==> src/rtl/bus_switch_pkg.sv <==
// Shared types for the N-to-1 CPU bus switch.
// FSM state encoding and port-index width helper.
package bus_switch_pkg;

   typedef enum logic [1:0] {
      IDLE,
      ISSUE,
      BUSY
   } state_t;

   function automatic int idx_width(input int n);
      return (n < 2) ? 1 : $clog2(n);
   endfunction

endpackage

==> src/rtl/bus_arbiter_switch_rr_arbiter.sv <==
// Round-robin arbiter: rotate past the last grant,
// then take the first set request bit.
module rr_arbiter
   import bus_switch_pkg::*;
#(
   parameter int NUM_PORTS = 2,
   parameter int IW        = 1
) (
   input  logic [NUM_PORTS-1:0] request,
   input  logic [IW-1:0]        last_grant,
   output logic                 valid,
   output logic [IW-1:0]        next_grant
);

   logic [IW-1:0] cand;

   // Scan from furthest to nearest so the nearest hit wins.
   always_comb begin
      valid      = 1'b0;
      next_grant = '0;
      cand       = '0;
      for (int k = NUM_PORTS; k >= 1; k--) begin
         cand = IW'((int'(last_grant) + k) % NUM_PORTS);
         if (request[cand]) begin
            valid      = 1'b1;
            next_grant = cand;
         end
      end
   end

endmodule

==> src/rtl/bus_arbiter_switch.sv <==
// N-to-1 CPU bus switch with round-robin arbitration,
// transaction locking and an optional watchdog.
module bus_arbiter_switch
   import bus_switch_pkg::*;
#(
   parameter int NUM_PORTS      = 2,
   parameter int ADDR_WIDTH     = 32,
   parameter int DATA_WIDTH     = 32,
   parameter int TIMEOUT_CYCLES = 0
) (
   input  logic                               clk,
   input  logic                               reset,
   input  logic [NUM_PORTS*ADDR_WIDTH-1:0]    address_m,
   input  logic [NUM_PORTS*DATA_WIDTH-1:0]    data_out_m,
   output logic [NUM_PORTS*DATA_WIDTH-1:0]    data_in_m,
   input  logic [NUM_PORTS-1:0]               write_enable_m,
   input  logic [NUM_PORTS*DATA_WIDTH/8-1:0]  write_mask_m,
   input  logic [NUM_PORTS-1:0]               transaction_begin_m,
   output logic [NUM_PORTS-1:0]               transaction_end_m,
   output logic [ADDR_WIDTH-1:0]              address_y,
   output logic [DATA_WIDTH-1:0]              data_out_y,
   input  logic [DATA_WIDTH-1:0]              data_in_y,
   output logic                               write_enable_y,
   output logic [DATA_WIDTH/8-1:0]            write_mask_y,
   output logic                               transaction_begin_y,
   input  logic                               transaction_end_y,
   output logic [idx_width(NUM_PORTS)-1:0]    grant,
   output logic                               busy,
   output logic                               timeout_error
);

   localparam int IW = idx_width(NUM_PORTS);
   localparam int MW = DATA_WIDTH / 8;
   localparam int CW = (TIMEOUT_CYCLES < 2) ? 1
                     : $clog2(TIMEOUT_CYCLES);
   localparam logic [CW-1:0] CNT_LAST =
      CW'((TIMEOUT_CYCLES > 0) ? TIMEOUT_CYCLES - 1 : 0);
   localparam logic [IW-1:0] GRANT_RST = IW'(NUM_PORTS - 1);

   state_t               state_q, state_d;
   logic [IW-1:0]        grant_q, grant_d;
   logic [NUM_PORTS-1:0] pending_q, pending_d;
   logic [CW-1:0]        count_q, count_d;
   logic                 arb_valid;
   logic [IW-1:0]        arb_next;
   logic                 end_fire;

   rr_arbiter #(
      .NUM_PORTS (NUM_PORTS),
      .IW        (IW)
   ) u_arb (
      .request    (pending_q),
      .last_grant (grant_q),
      .valid      (arb_valid),
      .next_grant (arb_next)
   );

   // Next-state, grant latch, watchdog counter and strobes.
   always_comb begin
      state_d             = state_q;
      grant_d             = grant_q;
      count_d             = count_q;
      end_fire            = 1'b0;
      transaction_begin_y = 1'b0;
      busy                = 1'b0;
      timeout_error       = 1'b0;
      unique case (state_q)
         IDLE: begin
            if (arb_valid) begin
               grant_d = arb_next;
               state_d = ISSUE;
            end
         end
         ISSUE: begin
            transaction_begin_y = 1'b1;
            busy                = 1'b1;
            count_d             = '0;
            state_d             = BUSY;
         end
         BUSY: begin
            busy = 1'b1;
            if (transaction_end_y) begin
               end_fire = 1'b1;
               state_d  = IDLE;
            end else if (TIMEOUT_CYCLES > 0 &&
                         count_q == CNT_LAST) begin
               end_fire      = 1'b1;
               timeout_error = 1'b1;
               state_d       = IDLE;
            end else begin
               count_d = count_q + CW'(1);
            end
         end
         default: state_d = IDLE;
      endcase
   end

   // End pulse goes only to the port holding the bus;
   // an end clears pending even if it re-begins this cycle.
   always_comb begin
      transaction_end_m = '0;
      if (end_fire) transaction_end_m[grant_q] = 1'b1;
      pending_d = (pending_q | transaction_begin_m)
                & ~transaction_end_m;
   end

   // State registers with synchronous reset.
   always_ff @(posedge clk) begin
      if (reset) begin
         state_q   <= IDLE;
         grant_q   <= GRANT_RST;
         pending_q <= '0;
         count_q   <= '0;
      end else begin
         state_q   <= state_d;
         grant_q   <= grant_d;
         pending_q <= pending_d;
         count_q   <= count_d;
      end
   end

   // Slave-side mux follows the registered grant.
   always_comb begin
      address_y      = address_m[int'(grant_q)*ADDR_WIDTH +: ADDR_WIDTH];
      data_out_y     = data_out_m[int'(grant_q)*DATA_WIDTH +: DATA_WIDTH];
      write_enable_y = write_enable_m[grant_q];
      write_mask_y   = write_mask_m[int'(grant_q)*MW +: MW];
   end

   assign data_in_m = {NUM_PORTS{data_in_y}};
   assign grant     = grant_q;

endmodule

==> config.mk <==
export PLATFORM = asap7
export DESIGN_NAME = bus_arbiter_switch
export DESIGN_NICKNAME = d
export VERILOG_FILES = /design/src/rtl/bus_switch_pkg.sv /design/src/rtl/bus_arbiter_switch_rr_arbiter.sv /design/src/rtl/bus_arbiter_switch.sv
export SDC_FILE = /design/constraint.sdc
export NUM_CORES = 1
export LEC_CHECK = 0
export BUFFER_PORTS_ARGS = -buffer_cell BUFx4_ASAP7_75t_R
export CORE_MARGIN = 1.2
export CORE_UTILIZATION = 31
export CORNER = BC
export CTS_BUF_LIST = BUFx4_ASAP7_75t_R BUFx8_ASAP7_75t_R BUFx16f_ASAP7_75t_R
export CTS_CLUSTER_DIAMETER = 30
export DETAILED_ROUTE_END_ITERATION = 12
export PLACE_DENSITY = 0.89
export RECOVER_POWER = 100
export SLEW_MARGIN = 20
export SYNTH_ARGS = -nofsm -noshare
export SYNTH_HDL_FRONTEND = slang
export SYNTH_SLANG_ARGS = --single-unit
==> constraint.sdc <==
# times in ps, capacitances in fF
create_clock -name clk -period 380 [get_ports clk]
set_input_delay 76 -clock clk [delete_from_list [all_inputs] [get_ports clk]]
set_output_delay 76 -clock clk [all_outputs]
set_load 0.5 [all_outputs]
==> asap7_excerpts/config.mk <==
# Some lines of asap7/config.mk
# The design's config.mk overrides what is set with ?=.
export DONT_USE_CELLS          = *x1p*_ASAP7* *xp*_ASAP7*
export DONT_USE_CELLS          += SDF* ICG*
export MIN_ROUTING_LAYER       ?= M2
export MIN_CLK_ROUTING_LAYER   ?= M4
export MAX_ROUTING_LAYER       ?= M7
==> asap7_excerpts/tech.lef <==
# Some lines of asap7/lef/asap7_tech_1x_201209.lef
LAYER M1
  TYPE ROUTING ;
  DIRECTION VERTICAL ;
  PITCH 0.036 ;
  WIDTH 0.018 ;
END M1
LAYER M2
  TYPE ROUTING ;
  DIRECTION HORIZONTAL ;
  WIDTH 0.018 ;
  PITCH 0.045 0.036 ;
END M2
LAYER M3
  TYPE ROUTING ;
  DIRECTION VERTICAL ;
  PITCH 0.036 ;
  WIDTH 0.018 ;
END M3
LAYER M4
  TYPE ROUTING ;
  DIRECTION HORIZONTAL ;
  PITCH 0.048 ;
  WIDTH 0.024 ;
END M4
LAYER M5
  TYPE ROUTING ;
  DIRECTION VERTICAL ;
  PITCH 0.048 ;
  WIDTH 0.024 ;
END M5
LAYER M6
  TYPE ROUTING ;
  DIRECTION HORIZONTAL ;
  PITCH 0.064 ;
  WIDTH 0.032 ;
END M6
LAYER M7
  TYPE ROUTING ;
  DIRECTION VERTICAL ;
  PITCH 0.064 ;
  WIDTH 0.032 ;
  TYPE ROUTING ;
  DIRECTION VERTICAL ;
END M7
# Some lines of asap7/lef/asap7sc7p5t_28_R_1x_220121a.lef
SITE asap7sc7p5t
  CLASS CORE ;
  SIZE 0.054 BY 0.270 ;
END asap7sc7p5t
==> asap7_excerpts/setRC.tcl <==
# Some lines of asap7/setRC.tcl
# Resistance in kohm and capacitance in fF, per um of wire. Final timing uses extracted values instead.
set_layer_rc -layer M2 -resistance 4.62311E-02 -capacitance 1.84542E-01
set_layer_rc -layer M3 -resistance 3.63251E-02 -capacitance 1.53955E-01
set_layer_rc -layer M4 -resistance 2.03083E-02 -capacitance 1.89434E-01
set_layer_rc -layer M5 -resistance 1.93005E-02 -capacitance 1.71593E-01
set_layer_rc -layer M6 -resistance 1.18619E-02 -capacitance 1.76146E-01
set_layer_rc -layer M7 -resistance 1.25311E-02 -capacitance 1.47030E-01
set_wire_rc -signal -resistance 3.23151E-02 -capacitance 1.73323E-01
set_wire_rc -clock -resistance 5.13971E-02 -capacitance 1.44549E-01
==> asap7_excerpts/cells.lib <==
/* Parts of the Liberty data used for synthesis and timing (excerpt, values as in the source).
   Cells: for some kinds of gate, the type with the most instances after synthesis of the first run.
   It also covers part of the worst setup path after layout of the first run. Delay tables are given
   for some arcs of that path. The other tables are samples, cut to their first index points. Units
   and nominal conditions, the same in each file, are given once. Everything else is left out. */
/* asap7/lib/NLDM/asap7sc7p5t_AO_RVT_FF_nldm_211120.lib.gz */
library (asap7sc7p5t_AO_RVT_FF_nldm_211120) {
  delay_model : table_lookup;
  capacitive_load_unit (1,ff);
  leakage_power_unit : "1pW";
  time_unit : "1ps";
  voltage_unit : "1V";
  nom_temperature : 0;
  nom_voltage : 0.77;
  operating_conditions (PVT_0P77V_0C) {
    process : 1;
    temperature : 0;
    voltage : 0.77;
  }
  power_lut_template (power_template_7x7_x1) {
    variable_1 : input_transition_time;
    variable_2 : total_output_net_capacitance;
  }
  cell (AO21x1_ASAP7_75t_R) {
    area : 0.08748;
    leakage_power () {
      value : 82.0151;
    }
    pin (Y) {
      direction : output;
      function : "(A1 * A2) + (B)";
      internal_power () {
        related_pin : "B";
        when : "(!A1 * !A2)";
        rise_power (power_template_7x7_x1) {
          index_1 ("5, 10");
          index_2 ("0.72, 1.44, 2.88");
          values ( \
            "0.124563, 0.130423, 0.135505", \
            "0.118582, 0.123404, 0.128664" \
          );
        }
      }
    }
    pin (A1) {
      direction : input;
      capacitance : 0.620008;
    }
    pin (A2) {
      direction : input;
      capacitance : 0.634173;
    }
    pin (B) {
      direction : input;
      capacitance : 0.634463;
    }
  }
}
/* asap7/lib/NLDM/asap7sc7p5t_INVBUF_RVT_FF_nldm_220122.lib.gz */
library (asap7sc7p5t_INVBUF_RVT_FF_nldm_211120) {
  lu_table_template (delay_template_7x7_x1) {
    variable_1 : input_net_transition;
    variable_2 : total_output_net_capacitance;
  }
  cell (BUFx2_ASAP7_75t_R) {
    area : 0.0729;
    leakage_power () {
      value : 86.9786;
    }
    pin (Y) {
      direction : output;
      function : "A";
    }
    pin (A) {
      direction : input;
      capacitance : 0.577042;
    }
  }
  cell (BUFx4_ASAP7_75t_R) {
    area : 0.10206;
    pin (Y) {
      direction : output;
      function : "A";
      timing () {
        related_pin : "A";
        timing_sense : positive_unate;
        timing_type : combinational;
        cell_rise (delay_template_7x7_x1) {
          index_1 ("5, 10, 20, 40, 80, 160, 320");
          index_2 ("2.88, 5.76, 11.52, 23.04, 46.08, 92.16, 184.32");
          values ( \
            "17.9418, 20.6091, 25.1072, 33.219, 48.7811, 79.6383, 141.174", \
            "19.4929, 22.2241, 26.7628, 34.855, 50.4022, 81.2992, 142.764", \
            "22.6094, 25.2545, 29.7397, 37.8495, 53.421, 84.278, 145.832", \
            "27.7883, 30.476, 35.002, 43.107, 58.6292, 89.4103, 150.934", \
            "34.7753, 37.6131, 42.2646, 50.5174, 65.9695, 96.7845, 158.318", \
            "43.6238, 46.7362, 51.6279, 59.911, 75.4447, 106.239, 167.872", \
            "54.4614, 57.9455, 63.2893, 71.9323, 87.4687, 118.128, 179.494" \
          );
        }
      }
    }
    pin (A) {
      direction : input;
      capacitance : 0.581966;
    }
  }
  cell (INVx5_ASAP7_75t_R) {
    area : 0.10206;
    pin (Y) {
      direction : output;
      function : "!A";
      timing () {
        related_pin : "A";
        timing_sense : negative_unate;
        timing_type : combinational;
        cell_rise (delay_template_7x7_x1) {
          index_1 ("5, 10, 20, 40, 80, 160, 320");
          index_2 ("2.88, 5.76, 11.52, 23.04, 46.08, 92.16, 184.32");
          values ( \
            "4.66341, 6.25112, 9.39835, 15.57, 27.9205, 52.5381, 101.83", \
            "5.95016, 7.91316, 11.0604, 17.2807, 29.599, 54.2044, 103.497", \
            "7.76345, 10.3755, 14.3689, 20.7439, 32.9083, 57.5818, 106.967", \
            "10.2751, 13.7184, 19.1328, 27.262, 40.0194, 64.739, 113.874", \
            "13.8298, 18.3732, 25.7223, 36.6503, 53.0296, 78.6271, 127.775", \
            "19.0546, 25.2255, 34.7286, 49.5907, 71.4266, 104.524, 155.611", \
            "26.9671, 35.004, 47.7473, 67.4815, 96.847, 141.231, 207.627" \
          );
        }
      }
    }
    pin (A) {
      direction : input;
      capacitance : 3.22842;
    }
  }
}
/* asap7/lib/NLDM/asap7sc7p5t_SIMPLE_RVT_FF_nldm_211120.lib.gz */
library (asap7sc7p5t_SIMPLE_RVT_FF_nldm_250407) {
  power_lut_template (power_template_7x7) {
    variable_1 : input_transition_time;
    variable_2 : total_output_net_capacitance;
  }
  cell (AND2x2_ASAP7_75t_R) {
    area : 0.08748;
    cell_leakage_power : 91.3895;
    leakage_power () {
      value : 91.3895;
    }
    pin (Y) {
      direction : output;
      function : "(A * B)";
      internal_power () {
        related_pin : "B";
        rise_power (power_template_7x7) {
          index_1 ("5, 10, 20");
          index_2 ("1.44, 2.88, 5.76");
          values ( \
            "0.577474, 0.596758, 0.615319", \
            "0.568742, 0.585598, 0.606037", \
            "0.557753, 0.568179, 0.590072" \
          );
        }
      }
    }
    pin (A) {
      direction : input;
      capacitance : 0.565527;
    }
    pin (B) {
      direction : input;
      capacitance : 0.577011;
    }
  }
}
/* asap7/lib/NLDM/asap7sc7p5t_SEQ_RVT_FF_nldm_220123.lib */
library (asap7sc7p5t_SEQ_RVT_FF_nldm_220123) {
  lu_table_template (delay_template_7x7) {
    variable_1 : input_net_transition;
    variable_2 : total_output_net_capacitance;
  }
  cell (DFFHQNx1_ASAP7_75t_R) {
    area : 0.2916;
    leakage_power () {
      value : 150.698;
    }
    pin (QN) {
      direction : output;
      function : "IQN";
      timing () {
        related_pin : "CLK";
        timing_sense : non_unate;
        timing_type : rising_edge;
        cell_fall (delay_template_7x7) {
          index_1 ("5, 10, 20, 40, 80, 160, 320");
          index_2 ("0.72, 1.44, 2.88, 5.76, 11.52, 23.04, 46.08");
          values ( \
            "32.221, 35.789, 41.5655, 50.4255, 65.2031, 92.4605, 145.878", \
            "33.746, 37.3171, 43.095, 51.954, 66.7169, 93.9906, 147.409", \
            "36.461, 40.0331, 45.8049, 54.6668, 69.46, 96.7046, 150.123", \
            "40.3932, 43.9543, 49.7248, 58.5865, 73.3693, 100.627, 154.045", \
            "45.564, 49.1282, 54.8955, 63.7651, 78.5317, 105.809, 159.231", \
            "52.3004, 55.8437, 61.6145, 70.4879, 85.2735, 112.537, 165.966", \
            "60.604, 64.1543, 69.9242, 78.7897, 93.5819, 120.861, 174.31" \
          );
        }
      }
    }
    pin (CLK) {
      direction : input;
      capacitance : 0.52201;
    }
    pin (D) {
      direction : input;
      capacitance : 0.62135;
    }
    ff (IQN,IQNN) {
      clocked_on : "CLK";
      next_state : "!D";
    }
  }
}
======== Word-level counts from Yosys, hierarchy flattened ========
Index checks and enable logic that the tools add are counted.
Widths: inputs -> output; s select.
storage, ports and cells
  register bits after elaboration ......... 5
  bits in latches ......................... 0
  bits in writable memories ............... 0
  ROM bits ................................ 0
  input bits .............................. 175
  output and inout port bits .............. 139
  logic and storage cells ................. 44
  memories ................................ 0
cells by class
  $add $sub $neg .......................... 2
  $mul .................................... 0
  div/mod/pow operators ................... 0
  order comparisons ....................... 4
  equal/unequal tests ..................... 4
  shift operators ......................... 3
  muxes and demuxes ....................... 20
  bitwise logic cells ..................... 3
  reduce and logical (&&, ||, !) cells .... 5
operators with widths
  operator             count
  $shiftx 64x7->32     2
  $mux 1               15
  $shiftx 8x4->4       1
  $lt 1x2->1 const B   3
  $mux 2               3
  $pmux 2 s3           1
  $ne 2x2->1 const B   2
  $reduce_and 2->1     2
  $add 1x1->1 const B  2
  $and 2x2->2          1
  $eq 2x1->1 const B   1
  $eq 2x2->1 const B   1
  $logic_not 2->1      1
  $not 2->2            1
  $or 2x2->2           1
  $reduce_or 2->1      1
  $demux 1 s1          1
  $ge 1x1->1 const B   1
  $logic_and 1x1->1    1

======== Longest topological paths before layout ========
Gate-level depths: netlist of the first run.
  depth in word-level cells ............... 7
  depth in mapped cells ................... 4
  gate-level depth less buffers ........... 3

======== Hierarchy ========
Synthesis of the first run repeated with hierarchy kept, for this count alone.
unflattened totals
  cells, all modules ...................... 249
  area, all modules ....................... 22.074 µm²
modules (own cells, without submodules)
  module              times used  cells an instance  area each (µm²)
  bus_arbiter_switch  1           246                21.812
  rr_arbiter          1           3                  0.262

======== Least setup slack after synthesis of the first run ========
No wires, ideal clock.
  kind .................................... register to output
  start point ............................. reg grant_q (netlist: grant)
  end point ............................... out data_out_y[19]
  arrival ................................. 105.6 ps
  data required time ...................... 304.0 ps
  slack ................................... 198.4 ps
  stages on the path, launching flop included .. 5
  path buffers ............................ 2
  cells stage by stage .................... DFFHQNx1 BUFx12f BUFx4f AND2x2 AO21x1
between the ends
  longest elaborated chain between the ends .. 1
RTL lines
  item                    RTL line                   text
  from (decl)             bus_arbiter_switch.sv:41   logic [IW-1:0] grant_q, grant_d;
  from (signal assigned)  bus_arbiter_switch.sv:116  grant_q <= grant_d;
  $shiftx 64x7->32        bus_arbiter_switch.sv:125  data_out_y = data_out_m[int'(grant_q)*DATA_WIDTH +: DATA_WIDTH];
  to (decl)               bus_arbiter_switch.sv:21   output logic [DATA_WIDTH-1:0] data_out_y,
Every way passes these cells.

======== Worst setup path in the final report of the first run ========
  start point ............................. reg grant_q (netlist: grant)
  end point ............................... out transaction_end_m[1]
between the ends
  longest elaborated chain between the ends .. 5
RTL lines
  item                                                            RTL line                   text
  $lt 1x2->1 (implied by the code) or $ge 1x1->1 (tied branches)  bus_arbiter_switch.sv:102  if (end_fire) transaction_end_m[grant_q] = 1'b1;
  $logic_and 1x1->1 (implied by the code)                         bus_arbiter_switch.sv:102
  $mux 1 (implied by the code)                                    bus_arbiter_switch.sv:102
  $demux 1 s1 *                                                   bus_arbiter_switch.sv:102
  $mux 2 *                                                        bus_arbiter_switch.sv:102
  to (decl)                                                       bus_arbiter_switch.sv:19   output logic [NUM_PORTS-1:0] transaction_end_m,
Every way passes the cells marked *; elsewhere a longest branch is shown, timed or not.

======== Cells and area after synthesis of the first run, for the excerpt's cell types ========
cells by type
  cell              count  area of all instances (µm²)
  BUFx2             71     5.176
  AO21x1            70     6.124
  AND2x2            69     6.036
  DFFHQNx1          5      1.458
  INVx5             1      0.102
  other types (14)  27     2.916
  total             243    21.812

======== Cell delays on the worst setup path of the routed design of the first run ========
Extracted parasitics: loads include the wires, and delays are computed at the effective capacitance, not at the whole load.
start of the path
  kind .................................... register to output
  launch clock arrival .................... 33.4 ps
arcs
  cell      pins       transitions   input wire delay (ps)  input transition (ps)  fanout  output load (fF)  cell delay (ps)
  DFFHQNx1  CLK -> QN  rise -> fall  0.0                    8.2                    2       1.33              36.2
  BUFx2     A -> Y     fall -> fall  0.1                    16.6                   24      19.56             36.8
  INVx5     A -> Y     fall -> rise  2.2                    56.9                   71      52.18             42.0
  AND4x2    A -> Y     rise -> rise  13.5                   88.9                   2       1.85              41.3
  BUFx4     A -> Y     rise -> rise  0.1                    14.4                   1       0.97              19.1
at the end point
  arrival ................................. 224.8 ps
  data required time ...................... 304.0 ps
  slack ................................... 79.2 ps

==> results.tsv, run 1 <==
metric	value	unit
RSZ-0062 raised after global routing	no	
setup slack after layout	79.2	ps
crit path launch type	flip-flop	
layout cell share with drive strength beyond 1	0.769	
WL M3	329	µm
Worst Path Required	304	ps
Worst-Margin Slew	100	ps
Total Routing Usage GR	0.0879	
TritonCTS Sinks	5	
first-pass GRT wire length	1290	µm
Avg Vias per Cell	5.83	
FF-to-FF path depth	4	
IR drop worst, VDD	1.54	mV
clock slew at reported path FFs	8	ps
Syn Area/Cell	0.0898	µm²
slowest cell on the critical path	INVx5	
final net count	561	
Pins Over Slew Limit	0	
Max Fclk	3.32	GHz
Clk pwr share	0.135	
I/O Buffers	216	
cell count after synthesis	243	
Top FF cell, synth	DFFHQNx1	
Avg WL per Cell	2.02	µm
pin count of the biggest net entering global routing	72	
CTS resizes	0	
crit share post-route	0.791	
die width	10.8	µm
fin area	39.8	µm²
Iter 0 DRT Violations	31	
Slew headroom	0.687	
vias in the first global route	2692	
Hold WS	44.2	ps
synth cell count leaders	BUFx2 (71), AO21x1 (70), AND2x2 (69)	
die height	10.8	µm
detailed-placement wirelength estimate	797	µm
Hold Crit Class	flip-flop to flip-flop	
Std-Cell Rows	30	
combinational share of power	0.766	
Setup Viol. Count Final	0	
vias	2595	
Seq pwr share	0.099	
setup TNS	0	ps
cell area after placement	39.4	µm²
sw frac	0.249	
Cell Count, Final, Fillers Out	445	
antenna cells	0	
CP max FO	71	
post-placement cell count	441	
max-cap violations	0	
M2 wire length	261	µm
syn nets	418	
placer congestion estimate	0.554	
CP endpoint kind	output port	
# fillers	378	
Root Driver	BUFx4	
CP Data Arrival Time	225	ps
power density over cell area	6150	nW/µm²
CTS tree	done	
final hold vios	0	
synth-to-layout area growth	82.6	%
M4 WL post-DR	172	µm
CP Class	flip-flop to output port	
grt ovf	0	
asr flop ratio synth	0	
Starting Density	0.324	
top cells by area, synth	AO21x1 (28%), AND2x2 (28%), BUFx2 (24%)	
register area share after synthesis	0.0668	
latest clock arrival within the worst-skew pair	33	ps
CTS Hold Bufs	0	
area leader, netlist	AO21x1	
status	finished, final reports clean	
Unique masters post-synth	19	
die footprint	116	µm²
worst hold path depth	1	
switching power	61.1	µW
Inserted Clock Buffers	3	
routed wire length	898	µm
Post-DRT Antenna Nets	0	
CTS Buffer Depth	2	
cell internal pwr	184	µW
DR DRC count	0	
flops & latches, synth	5	
synth warn	1	
leakage	0.0277	µW
IO Pins	314	
Synth top area share	0.281	
CTS HTree Levels	1	
Mapped Area	21.8	µm²
DRT Pass-1 Iters	3	
delay of the slowest cell on the worst path	42	ps
core area	67.4	µm²
Setup Skew	0.514	ps
most common cell in the netlist	BUFx2	
Place WS	135	ps
CP cell instances	BUFx2 -> INVx5 -> AND4x2 -> BUFx4	
Final min period	301	ps
post-CTS setup buffers	0	
-- critical path: cells and delay by family, from the launching register on --
| family | cells | cell delay, ps |
|---|---|---|
| buffers and inverters | 3 | 98 |
| DFF | 1 | 36 |
| and+or+nand+nor | 1 | 41 |
-- layout by cell type (no fill, tap or decap), drive strengths merged --
cell    netlist  final
OA21          1      1
DFFHQN        5      5
AND3          1      1
OR3           1      1
AO21         70     70
XOR2          1      1
AOI211        3      3
NAND2         1      1
AND4          2      2
NOR2          1      1
TIELO         1      1
AND2         69     69
BUF          80    222
INV           6      6
OAI21         1      1
-- through the flow --
| step | utilization | total power (µW) |
|---|---|---|
| after floorplan | - | 114 |
| after global placement | 0.585 | 213 |
| after detailed placement | 0.585 | 214 |
| after CTS | 0.592 | 247 |
| after global routing | 0.591 | 256 |
| final | 0.591 | 245 |
-- final cells by class --
| class | instances | area [µm²] | area share |
|---|---|---|---|
| sequential | 5 | 1.46 | 0.0366 |
| tap | 60 | 1.75 | 0.0439 |
| clock buffer | 4 | 0.408 | 0.0102 |
| inverter | 6 | 0.321 | 0.00805 |
| timing repair buffer | 218 | 22.2 | 0.557 |
| tie | 1 | 0.0437 | 0.00110 |
| multi-input combinational | 151 | 13.6 | 0.343 |
-- state kept, by name (all words and copies together) (netlist names) --
| signal | flops |
|---|---|
| grant | 1 |
| pending_q | 2 |
| state_q | 2 |
-- power by group through the flow --
stage          sequential [µW]  combinational (µW)  clock (µW)
2_1_floorplan             24.8                89.5           0
3_3_place_gp              24.8                 188           0
3_5_place_dp              24.8                 189           0
4_1_cts                   24.4                 189        33.5
5_1_grt                   24.5                 196        35.1
6_report                  24.3                 188        33.1
-- per-layer routing --
metal,vias up,GRT usage,share of wire
M1,1008,-,-
M2,1118,0.163,0.29
M3,261,0.145,0.37
M4,161,0.0663,0.19
M5,45,0.0540,0.13
M6,2,0.0169,0.016
M7,-,0,0
-- kinds of logic after synthesis --
group | share of synthesized area
AND/OR/NAND/NOR | 0.303
flip-flops | 0.0668
XOR/XNOR | 0.00735
buffers and inverters | 0.305
other | 0.00201
AO/OA/AOI/OAI | 0.315
-- path summary, 6_finish.rpt --
kind,end,startpoint,slack [ps]
setup / recovery,transaction_end_m[1],grant,79
hold / removal,state_q[0],pending_q[0],44
setup reg to reg,pending_q[1],grant,195
hold reg to reg,state_q[0],pending_q[0],44
(Power assumes the default switching activity.)
==> inputs of run 2 (changes only) <==
CORE_UTILIZATION = 26   (was 31)
PLACE_DENSITY = 0.8   (was 0.89)
clock period = 268 ps   (was 380 ps; I/O delays follow)
==> run 2 against run 1 <==
Effect of this change: sequential share of layout area about the same; die area increased by 15%; total power increased by 42%; critical path depth decreased by 1; non-clock buffer count unchanged; sequential cell count unchanged; hold slack got worse by 8.8 ps; global-route usage decreased by 0.97 points; register-to-register slack got worse by 77 ps; critical path type unchanged; critical endpoint is now data_out_y[28].
==> results.tsv, run 2 (synthesized netlist as in run 1, its figures left out) <==
metric	value	unit
status	finished, final reports clean	
die footprint	134	µm²
Setup Skew	0.591	ps
synth-to-layout area growth	83.5	%
post-placement cell count	447	
IO Pins	314	
CP max FO	71	
final net count	561	
Cell Count, Final, Fillers Out	451	
power density over cell area	8710	nW/µm²
slowest cell on the critical path	DFFHQNx1	
routed wire length	908	µm
RSZ-0062 raised after global routing	no	
CTS Buffer Depth	2	
DR DRC count	0	
Inserted Clock Buffers	3	
Pwr Total	349	µW
Worst Path Required	214	ps
setup slack after layout	5.60	ps
Total Routing Usage GR	0.0782	
TritonCTS Sinks	5	
die height	11.6	µm
Starting Density	0.270	
I/O Buffers	216	
Avg Vias per Cell	5.81	
crit path launch type	flip-flop	
clock slew at reported path FFs	8	ps
CP Class	flip-flop to output port	
critical path depth	3	
commonest non-fill, non-tap cell in the layout	BUFx4	
crit share post-route	0.979	
placer congestion estimate	0.618	
layout cell share with drive strength beyond 1	0.769	
Worst path top cell family by delay	flip-flops	
vias in the first global route	2708	
Root Driver	BUFx4	
Pins Over Slew Limit	0	
core area	80.8	µm²
die width	11.6	µm
latest clock arrival within the worst-skew pair	33	ps
antenna cells	0	
CP endpoint kind	output port	
Post-DRT Antenna Nets	0	
Post-Route Utilization	0.495	
pin count of the biggest net entering global routing	72	
setup TNS	0	ps
grt ovf	0	
CTS resizes	0	
Max Fclk	3.81	GHz
Hold Crit Class	input pin to flip-flop	
Std-Cell Rows	33	
leakage	0.0278	µW
DRT Pass-1 Iters	2	
worst hold path depth	2	
detailed-placement wirelength estimate	804	µm
CP Data Arrival Time	209	ps
CP cell instances	INVx5 -> AO21x1 -> BUFx4	
post-CTS setup buffers	0	
Final min period	262	ps
CTS HTree Levels	1	
Setup Viol. Count Final	0	
first-pass GRT wire length	1370	µm
Iter 0 DRT Violations	51	
final hold vios	0	
CP Buf/Inv Count	2	
FF-to-FF path depth	3	
delay of the slowest cell on the worst path	49	ps
Place WS	61.0	ps
Slew headroom	0.471	
max-cap violations	0	
most frequent cells in the layout	BUFx4 (220), AO21x1 (70), AND2x2 (69)	
Avg WL per Cell	2.01	µm
vias	2622	
Worst-Margin Slew	169	ps
IR drop worst, VDD	1.98	mV
CTS Hold Bufs	0	
CTS tree	done	
run 2: cell types whose count changed in the layout (fill, tap and decap cells not counted):
cell	delta
BUFx2	-1
BUFx3	+1
run 2: final timing paths:
| path | to | slack, ps | start |
|---|---|---|---|
| worst min-delay path | pending_q[1] | 35 | reset |
| worst min register to register | state_q[0] | 44 | pending_q[0] |
| worst max-delay path | data_out_y[28] | 6 | grant |
| worst max register to register | pending_q[0] | 118 | grant |
run 2: through the flow:
| stage | hold slack, ps | area (µm²) |
|---|---|---|
| after global routing | 35.3 | 40.0 |
| after CTS | 35.1 | 40.0 |
| after floorplan | 42.3 | 21.8 |
| final | 35.3 | 40.0 |
| after global placement | 44.1 | 39.6 |
| after detailed placement | 45.0 | 39.6 |
run 2: area by class of cell:
| type | instances | area, µm² |
|---|---|---|
| tie | 1 | 0.0437 |
| sequential | 5 | 1.46 |
| inverter | 6 | 0.321 |
| tap | 66 | 1.92 |
| clock buffer | 4 | 0.408 |
| multi-input combinational | 151 | 13.6 |
| timing repair buffer | 218 | 22.2 |
| fill | 426 | 40.8 |
run 2: routing by layer:
metal	global-route usage	wire length (µm)
M5	0.0491	122
M2	0.144	282
M6	0.0182	21
M7	0	0
M4	0.0509	132
M3	0.135	349
run 2: worst reg2reg max path, stage delays in order, from the launching register on:
cell and delay [ps]:
DFFHQNx1 49, BUFx3 37, AND4x2 52, AOI211x1 8
run 2: power by group:
part | internal [µW] | leakage [µW] | total [µW] | switching (µW)
clock network | 35.2 | 0.000304 | 46.7 | 11.5
registers | 31.5 | 0.000771 | 35.2 | 3.68
logic | 195 | 0.0267 | 267 | 71.4
total | 262 | 0.0278 | 349 | 86.6
==> inputs of run 3 (changes only) <==
PLACE_DENSITY = 0.79   (was 0.8)
SYNTH_HIERARCHICAL = 1   (was default)
SYNTH_MINIMUM_KEEP_SIZE = 0   (was default)
==> run 3 against run 2 <==
Effect of this change: area after synthesis is 1.2% higher; final cell count is 1.1% higher; critical endpoint is now data_out_y[23]; largest cell class unchanged; clock power is 1% higher.
==> results.tsv, run 3 <==
metric	value	unit
most frequent cells in the layout	BUFx4 (220), AND2x2 (69), AO21x1 (57)	
Total Routing Usage GR	0.0802	
first-pass GRT wire length	1410	µm
Syn Area/Cell	0.0887	µm²
Unique masters post-synth	21	
Max Fclk	4.14	GHz
post-CTS setup buffers	0	
CP Buf/Inv Count	2	
synth-to-layout area growth	83.6	%
antenna cells	0	
cell count after synthesis	249	
DR DRC count	0	
IR drop worst, VDD	1.68	mV
max-cap violations	0	
post-placement cell count	452	
Worst path top cell family by delay	buffers and inverters	
Avg Vias per Cell	5.78	
area of the multi-input gates	14.0	µm²
Hold Crit Class	input pin to flip-flop	
power density over cell area	9480	nW/µm²
Mapped Area	22.1	µm²
detailed-placement wirelength estimate	832	µm
vias	2634	
status	finished, final reports clean	
setup TNS	0	ps
synth warn	33	
final hold vios	0	
layout cell share with drive strength beyond 1	0.800	
CTS HTree Levels	1	
delay of the slowest cell on the worst path	48	ps
Setup Skew	0.546	ps
Pins Over Slew Limit	0	
CP cell instances	BUFx3 -> AND2x2 -> AO21x1 -> BUFx4	
Hold WS	35.7	ps
sequential cell area	1.46	µm²
RSZ-0062 raised after global routing	no	
Post-DRT Antenna Nets	0	
die footprint	135	µm²
Worst-Margin Slew	102	ps
Worst Path Required	214	ps
Inserted Clock Buffers	3	
most common cell in the netlist	BUFx2	
grt ovf	0	
cell area after placement	40.1	µm²
core area	81.3	µm²
DRT Pass-1 Iters	2	
TritonCTS Sinks	5	
crit share post-route	0.902	
M4 WL post-DR	144	µm
CP max FO	36	
Starting Density	0.271	
area leader, netlist	AND2x2	
Iter 0 DRT Violations	46	
clock slew at reported path FFs	8	ps
CP endpoint kind	output port	
CP Data Arrival Time	188	ps
pin count of the biggest net entering global routing	73	
latest clock arrival within the worst-skew pair	33	ps
placer congestion estimate	0.609	
Pwr Total	384	µW
leakage	0.0283	µW
flops & latches, synth	5	
CTS Hold Bufs	0	
IO Pins	314	
Top FF cell, synth	DFFHQNx1	
Final min period	242	ps
CTS resizes	0	
fin area	40.5	µm²
asr flop ratio synth	0	
CTS Buffer Depth	2	
Slew headroom	0.682	
Synth top area share	0.273	
register area share after synthesis	0.0661	
Std-Cell Rows	33	
final net count	566	
Cell Count, Final, Fillers Out	456	
I/O Buffers	216	
top cells by area, synth	AND2x2 (27%), BUFx2 (23%), AO21x1 (23%)	
WL M3	317	µm
Root Driver	BUFx4	
synth cell count leaders	BUFx2 (71), AND2x2 (69), AO21x1 (57)	
# fillers	440	
die height	11.6	µm
crit path launch type	flip-flop	
syn nets	424	
routed wire length	937	µm
Setup Viol. Count Final	0	
vias in the first global route	2817	
die width	11.6	µm
slowest cell on the critical path	DFFHQNx1	
M2 wire length	285	µm
CTS tree	done	
commonest non-fill, non-tap cell in the layout	BUFx4	
CP Class	flip-flop to output port	
Avg WL per Cell	2.05	µm
==> run 3: layer usage <==
layer | vias to the layer above | GRT usage
M4 | 184 | 0.0497
M6 | 6 | 0.0191
M3 | 252 | 0.125
M1 | 1018 | -
M5 | 48 | 0.0704
M2 | 1126 | 0.147
M7 | - | 0
==> run 3: area by class of cell <==
class                      instances  share of cell area
inverter                           9              0.0115
multi-input combinational        153               0.345
tap                               66              0.0475
sequential                         5              0.0360
clock buffer                       4              0.0101
timing repair buffer             218               0.548
tie                                1             0.00108
==> run 3: cell families after synthesis <==
family | after synthesis | share of synthesized area
AOI/OAI and AO/OA | 74 | 0.312
other | 1 | 0.00198
xor gates and xnor gates | 1 | 0.00727
buffers and inverters | 90 | 0.298
and+or+nand+nor | 78 | 0.315
DFF | 5 | 0.0661
==> run 3: power by group <==
part / switching (µW) / leakage (µW) / internal [µW] / total (µW)
clock: 12.0 / 0.000304 / 35.2 / 47.3
sequential: 3.61 / 0.000774 / 31.7 / 35.4
combinational: 83.9 / 0.0272 / 218 / 301
total: 99.6 / 0.0283 / 284 / 384
==> run 3: path summary, 6_finish.rpt <==
path | startpoint | depth (start not counted) | end | slack (ps)
setup / recovery | grant | 4 | data_out_y[23] | 26
hold / removal | reset | 2 | pending_q[0] | 36
setup reg to reg | grant | 3 | pending_q[1] | 125
hold reg to reg | pending_q[0] | 1 | pending_q[0] | 41
==> run 3: stage by stage <==
step / util / setup WS [ps]
detailed placement: 0.493 / 64.5
finish: 0.498 / 26.3
global placement: 0.493 / 65.9
floorplan: - / 111
global route: 0.498 / 19.1
CTS: 0.498 / 28.1
